$ cat config.mk
export PLATFORM = ihp-sg13g2
export DESIGN_NAME = mrc_digit_sequencer
export DESIGN_NICKNAME = d
export VERILOG_FILES = /design/src/rtl/mrc_pkg.sv /design/src/rtl/mrc_wait_counter.sv /design/src/rtl/mrc_digit_sequencer.sv
export SDC_FILE = /design/constraint.sdc
export NUM_CORES = 2
export LEC_CHECK = 0
export BUFFER_PORTS_ARGS = -buffer_cell sg13g2_buf_2
export CORE_ASPECT_RATIO = 0.6
export CORE_MARGIN = 20
export CORE_UTILIZATION = 31
export DETAILED_ROUTE_END_ITERATION = 7
export PLACE_DENSITY_LB_ADDON = 0.12
export SLEW_MARGIN = 40
export SYNTH_ARGS = -nofsm -noshare
export SYNTH_HDL_FRONTEND = slang
export SYNTH_SLANG_ARGS = --single-unit
$ cat constraint.sdc
create_clock -name clk -period 1.4 [get_ports clk]
set_input_delay 0.14 -clock clk [delete_from_list [all_inputs] [get_ports clk]]
set_output_delay 0.14 -clock clk [all_outputs]
set_load 0.01 [all_outputs]
$ cat src/rtl/mrc_pkg.sv
// Shared types and helpers for the mixed-radix conversion sequencer.
package mrc_pkg;

    localparam int STEP_W = 4;

    typedef enum logic [1:0] {
        IDLE,
        ISSUE,
        WAIT,
        DONE
    } mrc_state_e;

    // Bit offset of lane j inside a packed vector of width-bit lanes.
    function automatic int lane_base(input int j, input int width);
        return j * width;
    endfunction

endpackage

$ cat src/rtl/mrc_wait_counter.sv
// Loadable down-counter that strobes 'done' on the last cycle of a LATENCY-cycle wait.
module mrc_wait_counter #(
    parameter int LATENCY = 7
) (
    input  logic clk,
    input  logic reset,
    input  logic load,
    input  logic enable,
    output logic done
);

    localparam int CNT_W = $clog2(LATENCY + 1);

    logic [CNT_W-1:0] count;

    always_ff @(posedge clk) begin
        if (reset) begin
            count <= '0;
        end else if (load) begin
            count <= CNT_W'(LATENCY);
        end else if (enable && (count != '0)) begin
            count <= count - CNT_W'(1);
        end
    end

    // A loaded value of LATENCY reaches 1 on the LATENCY-th enabled cycle.
    assign done = enable && (count == CNT_W'(1));

endmodule

$ cat src/rtl/mrc_digit_sequencer.sv
// Mixed-radix conversion controller: sequences external per-lane subtract/multiply units.
// Optional sign flag on the top digit is enabled by defining MRC_SIGN_DETECT_EN.
module mrc_digit_sequencer
    import mrc_pkg::*;
#(
    parameter int DATA_WIDTH  = 18,
    parameter int NUM_DIGITS  = 8,
    parameter int SIM_LATENCY = 7,
    parameter int TOP_HALF    = 65536
) (
    input  logic                             clk,
    input  logic                             reset,
    input  logic                             in_valid,
    output logic                             in_ready,
    input  logic [NUM_DIGITS*DATA_WIDTH-1:0] in_res,
    output logic [NUM_DIGITS*DATA_WIDTH-1:0] sim_a_out,
    output logic [DATA_WIDTH-1:0]            sim_b_out,
    output logic [STEP_W-1:0]                sim_step,
    output logic                             sim_issue,
    input  logic [NUM_DIGITS*DATA_WIDTH-1:0] sim_res_in,
    output logic                             out_valid,
    input  logic                             out_ready,
    output logic [NUM_DIGITS*DATA_WIDTH-1:0] out_digits,
    output logic                             out_neg
);

    localparam int VEC_W    = NUM_DIGITS * DATA_WIDTH;
    localparam int LAST_LSB = (NUM_DIGITS - 1) * DATA_WIDTH;
    localparam logic [STEP_W-1:0] LAST_STEP = STEP_W'(NUM_DIGITS - 2);

    if (NUM_DIGITS < 2 || NUM_DIGITS > 16) begin : g_bad_num_digits
        $error("NUM_DIGITS must be in 2..16");
    end
    if (SIM_LATENCY < 1) begin : g_bad_latency
        $error("SIM_LATENCY must be at least 1");
    end
    if (TOP_HALF < 1) begin : g_bad_top_half
        $error("TOP_HALF must be positive");
    end

    mrc_state_e        state;
    logic [STEP_W-1:0] step;
    logic [STEP_W-1:0] next_step;
    logic [VEC_W-1:0]  r;
    logic [VEC_W-1:0]  d;
    logic [VEC_W-1:0]  r_next;
    logic [VEC_W-1:0]  d_final;
    logic              wait_done;

`ifdef MRC_SIGN_DETECT_EN
    localparam logic [DATA_WIDTH:0] TOP_HALF_W = (DATA_WIDTH + 1)'(TOP_HALF);
    logic neg_q;
    assign out_neg = neg_q;
`else
    assign out_neg = 1'b0;
`endif

    assign next_step = step + STEP_W'(1);

    mrc_wait_counter #(
        .LATENCY(SIM_LATENCY)
    ) u_wait_counter (
        .clk   (clk),
        .reset (reset),
        .load  (state == ISSUE),
        .enable(state == WAIT),
        .done  (wait_done)
    );

    // Lanes above the current step take the fresh lane result; lower lanes are already final.
    always_comb begin
        r_next = r;
        for (int j = 0; j < NUM_DIGITS; j++) begin
            if (j > int'(step)) begin
                r_next[lane_base(j, DATA_WIDTH) +: DATA_WIDTH] =
                    sim_res_in[lane_base(j, DATA_WIDTH) +: DATA_WIDTH];
            end
        end
        d_final = d;
        d_final[LAST_LSB +: DATA_WIDTH] = r_next[LAST_LSB +: DATA_WIDTH];
    end

    always_ff @(posedge clk) begin
        if (reset) begin
            state      <= IDLE;
            step       <= '0;
            r          <= '0;
            d          <= '0;
            in_ready   <= 1'b1;
            out_valid  <= 1'b0;
            out_digits <= '0;
            sim_issue  <= 1'b0;
            sim_step   <= '0;
            sim_a_out  <= '0;
            sim_b_out  <= '0;
`ifdef MRC_SIGN_DETECT_EN
            neg_q      <= 1'b0;
`endif
        end else begin
            sim_issue <= 1'b0;
            case (state)
                IDLE: begin
                    if (in_valid && in_ready) begin
                        r         <= in_res;
                        step      <= '0;
                        sim_a_out <= in_res;
                        sim_b_out <= in_res[0 +: DATA_WIDTH];
                        sim_step  <= '0;
                        sim_issue <= 1'b1;
                        in_ready  <= 1'b0;
                        state     <= ISSUE;
                    end
                end
                ISSUE: begin
                    d[lane_base(int'(step), DATA_WIDTH) +: DATA_WIDTH] <=
                        r[lane_base(int'(step), DATA_WIDTH) +: DATA_WIDTH];
                    state <= WAIT;
                end
                WAIT: begin
                    if (wait_done) begin
                        r <= r_next;
                        if (step == LAST_STEP) begin
                            d          <= d_final;
                            out_digits <= d_final;
                            out_valid  <= 1'b1;
`ifdef MRC_SIGN_DETECT_EN
                            neg_q <= ({1'b0, r_next[LAST_LSB +: DATA_WIDTH]} >= TOP_HALF_W);
`endif
                            state <= DONE;
                        end else begin
                            step      <= next_step;
                            sim_step  <= next_step;
                            sim_a_out <= r_next;
                            sim_b_out <= r_next[lane_base(int'(next_step), DATA_WIDTH) +: DATA_WIDTH];
                            sim_issue <= 1'b1;
                            state     <= ISSUE;
                        end
                    end
                end
                DONE: begin
                    // in_ready returns only after the output handshake edge.
                    if (out_ready) begin
                        out_valid <= 1'b0;
                        in_ready  <= 1'b1;
                        state     <= IDLE;
                    end
                end
                default: state <= IDLE;
            endcase
        end
    end

endmodule

==> results.md <==
* Max Fclk at 465 MHz
* Total GRT Usage at 12.7%
* Final Wtd Congestion at 0.604
* Combinational share of power at 13.2%
* Die area at 221000 um2
* Die height at 373 um
* R2R Setup Slk at -750 ps
* Levels on crit path at 13
* Slowest stage delay, CP at 510 ps
* Clk root buf: buf_16
* HP Start: in_res[22]
* First drt pass iteration count at 5
* Endpoints failing hold at 0
* Avg Cell Area, Syn at 15.6 um2
* Final Worst Setup Slack at -751 ps
* Worst Hold Class: in -> reg
* Yosys reg bits at 588
* WP data required at 1630 ps
* Clock power frac at 33.8%
* Max-fanout violation count at 1
* Leakage at 6680 nW
* Row count at 87
* Max Cap Viol at 0
* Post-DR wirelength/cell at 39.2 um
* CTS buffer count at 91
* Slew HR at 77.0%
* Switching part of the total power at 20.7%
* Metal4 WL at 4.98 mm
* Well Taps at 0
* Drc violations at 0
* Setup Skew at 22.1 ps
* Pwr Density at 549 nW/um2
* Slowest stage cell on the critical path: a221oi_1
* Layout Nets at 5985
* Initial drt markers at 1702
* Initial antenna violation count at 2
* Hold Crit Depth at 5
* H-tree depth at 4
* Sequential element share of the synthesized area at 50.4%
* Worst slack at placement at -940 ps
* Area Growth Syn to Fin at 47.8%
* Crit path time final at 2150 ps
* Psw at 9.58 mW
* Critical Path, Cell by Cell: buf_8 > buf_16 > nor2_2 > nand2_2 > buf_8 > buf_16 > buf_16 > buf_16 > mux2_2 > o21ai_1 > a221oi_1 > o21ai_1 > a21oi_1
* CP Buf/Inv Count at 6
* Share of cells above drive strength 1 at 27.8%
* Ys flop type: dfrbpq_1
* Fill count at 11000
* I/O Pins at 606
* Register share of total power at 53.0%
* R2R depth at 13
* Total wire length at 223 mm
* Critical Path AT at 2380 ps
* Worst-Skew Late Latency at 370 ps
* Worst Path Max Fanout at 3
* Peak supply drop at 56.2 mV
* Slew Viols, Final at 0
* Hold Path End: sim_a_out[22]
* Most frequent cell on the critical path: buf_16
* Startpoint types: flip-flop
* Uppermost routed layer: Metal5
* Reg2Reg Launch Point: step[2]
* Setup crit end kind: flip-flop
* Worst-Margin Slew at 577 ps
* Dpl hpwl at 190 mm
* Netlist Area Pre-Place at 57100 um2
* Worst R2R End: sim_b_out[10]
* Commonest cells after routing, fill and taps aside: nand2_1 (988), buf_2 (746), tiehi (588)
* Grt total ovfl at 0
* PortBufs at 586
* Critical path type: reg -> reg
* DR WL Metal3 at 120 mm
* Yosys warns at 1
* Endpoints failing setup at 500
* Metal2 Wirelength at 94.1 mm
* Largest net degree at the start of global routing at 17
* Status: complete, but fails checks
* Via density at 5.61
* Final Cycle Share at 154%
* Global-route wire length before repair at 301 mm
* Failing checks: max-fanout violations, negative setup slack
* CTS max path bufs at 3
* Unique masters post-synth at 37
* Vias in the first global route at 34100
* Total number of vias at 32000
* Initial Util at 31.4%
* RSZ-0062 raised after global routing: true
* Die X-Extent at 594 um
* Internal power at 36.7 mW
* Core box area at 182000 um2
* Most common cell after layout, fill and taps aside: nand2_1
* Crit path max-delay family: compound AO/OA/AOI/OAI gates
* Final core area utilization at 46.4%
* Routed Antenna Nets at 0
* CTS sink count at 588
* Clock tree from TritonCTS: built
* Post-synthesis cell count at 3655
* Worst-path clk slew at 30 ps
==> sequential cells by signal (all words and copies together), names as in the netlist <==
register,cells
out_digits,144
r,144
sim_a_out,144
d,126
sim_b_out,18
step,4
u_wait_counter.count,3
state,2
in_ready,1
out_valid,1
sim_issue,1
==> worst register-to-register path: cells and delay by family, from the launching register on <==
kind                   cells  stage delay, ps
AOI/OAI and AO/OA          4            1080
buffers and inverters      6             470
DFF                        1             190
muxes                      1             150
and+or+nand+nor            2             130
==> layer usage <==
metal   track usage [%]  vias to the layer above
Metal5            0.697                        -
Metal4            0.284                       79
Metal3             25.2                      676
Metal2             24.1                    15000
Metal1                -                    16300
==> cells by family after synthesis <==
kind of cell              Yosys count  synth area share (%)
and+or+nand+nor                  1564                  20.9
AOI/OAI and AO/OA                 915                  15.0
DFF                               588                  50.4
buffers and inverters             368                  6.22
muxes                             217                  7.38
other                               2                0.0254
xor gates and xnor gates            1                0.0254
==> metrics by stage <==
step / std cells / area [um2] / hold WS, ps / TNS, ps / total power, mW
finish: 5699 / 84500 / 83.2 / -80050 / 46.3
global route: 5698 / 84500 / 5.49 / -107390 / 47.5
CTS: 5653 / 81900 / 0.274 / -75720 / 46.1
detailed placement: 5451 / 74600 / 284 / -102720 / 30.3
global placement: 5451 / 74600 / 282 / -103780 / 30.3
floorplan: 4242 / 61400 / 246 / 0 / 26.8
==> final cells by class <==
class | instances | area (um2) | area share [%]
Sequential cell | 588 | 28800 | 34.1
Tie cell | 589 | 4270 | 5.06
Clock buffer | 97 | 4400 | 5.21
Timing Repair Buffer | 1697 | 20500 | 24.3
Multi-Input combinational cell | 2697 | 26300 | 31.1
Inverter | 29 | 165 | 0.195
Antenna cell | 1 | 5.44 | 0.00644
Clock inverter | 1 | 10.9 | 0.0129
==> cell usage after synthesis, types with 15 or more instances <==
cell type	count	area share, %
a21oi_1	572	9.1
a221oi_1	41	1.0
a22oi_1	18	0.34
and2_1	28	0.44
buf_1	161	2.0
buf_2	118	1.9
buf_4	41	1.0
dfrbpq_1	588	50
inv_1	28	0.27
mux2_1	203	6.4
nand2_1	1060	13
nand2b_1	15	0.24
nand3_1	48	0.76
nor2_1	255	3.2
nor2b_1	58	0.92
nor3_1	52	0.83
o21ai_1	277	4.4
==> worst max-delay path by stage <==
| stage | from | to | slack, ps |
|---|---|---|---|
| floorplan | step[2] | d[50] | 30 |
| global placement | step[2] | sim_b_out[9] | -870 |
| detailed placement | step[2] | sim_b_out[9] | -940 |
| CTS | step[2] | sim_b_out[9] | -660 |
| global route | step[2] | sim_b_out[10] | -730 |
| finish | step[2] | sim_b_out[10] | -750 |
==> power by group through the flow <==
stage	registers, mW	logic, mW	clock network (mW)
after global routing	24.6	6.56	16.4
after detailed placement	24.7	5.63	0
after CTS	24.5	5.89	15.7
final	24.5	6.12	15.7
after floorplan	24.5	2.29	0
after global placement	24.7	5.64	0
==> what timing repair did <==
| action | CTS | global route |
|---|---|---|
| endpoints found under the setup margin | 538 | 563 |
| setup buffers | 87 | 76 |
| hold buffers | 38 | 0 |
| hold endpoints to repair | 49 | 0 |
| resized for setup | 304 | 345 |
| pin swaps | 141 | 262 |
Power figures use the tool's default switching activity.
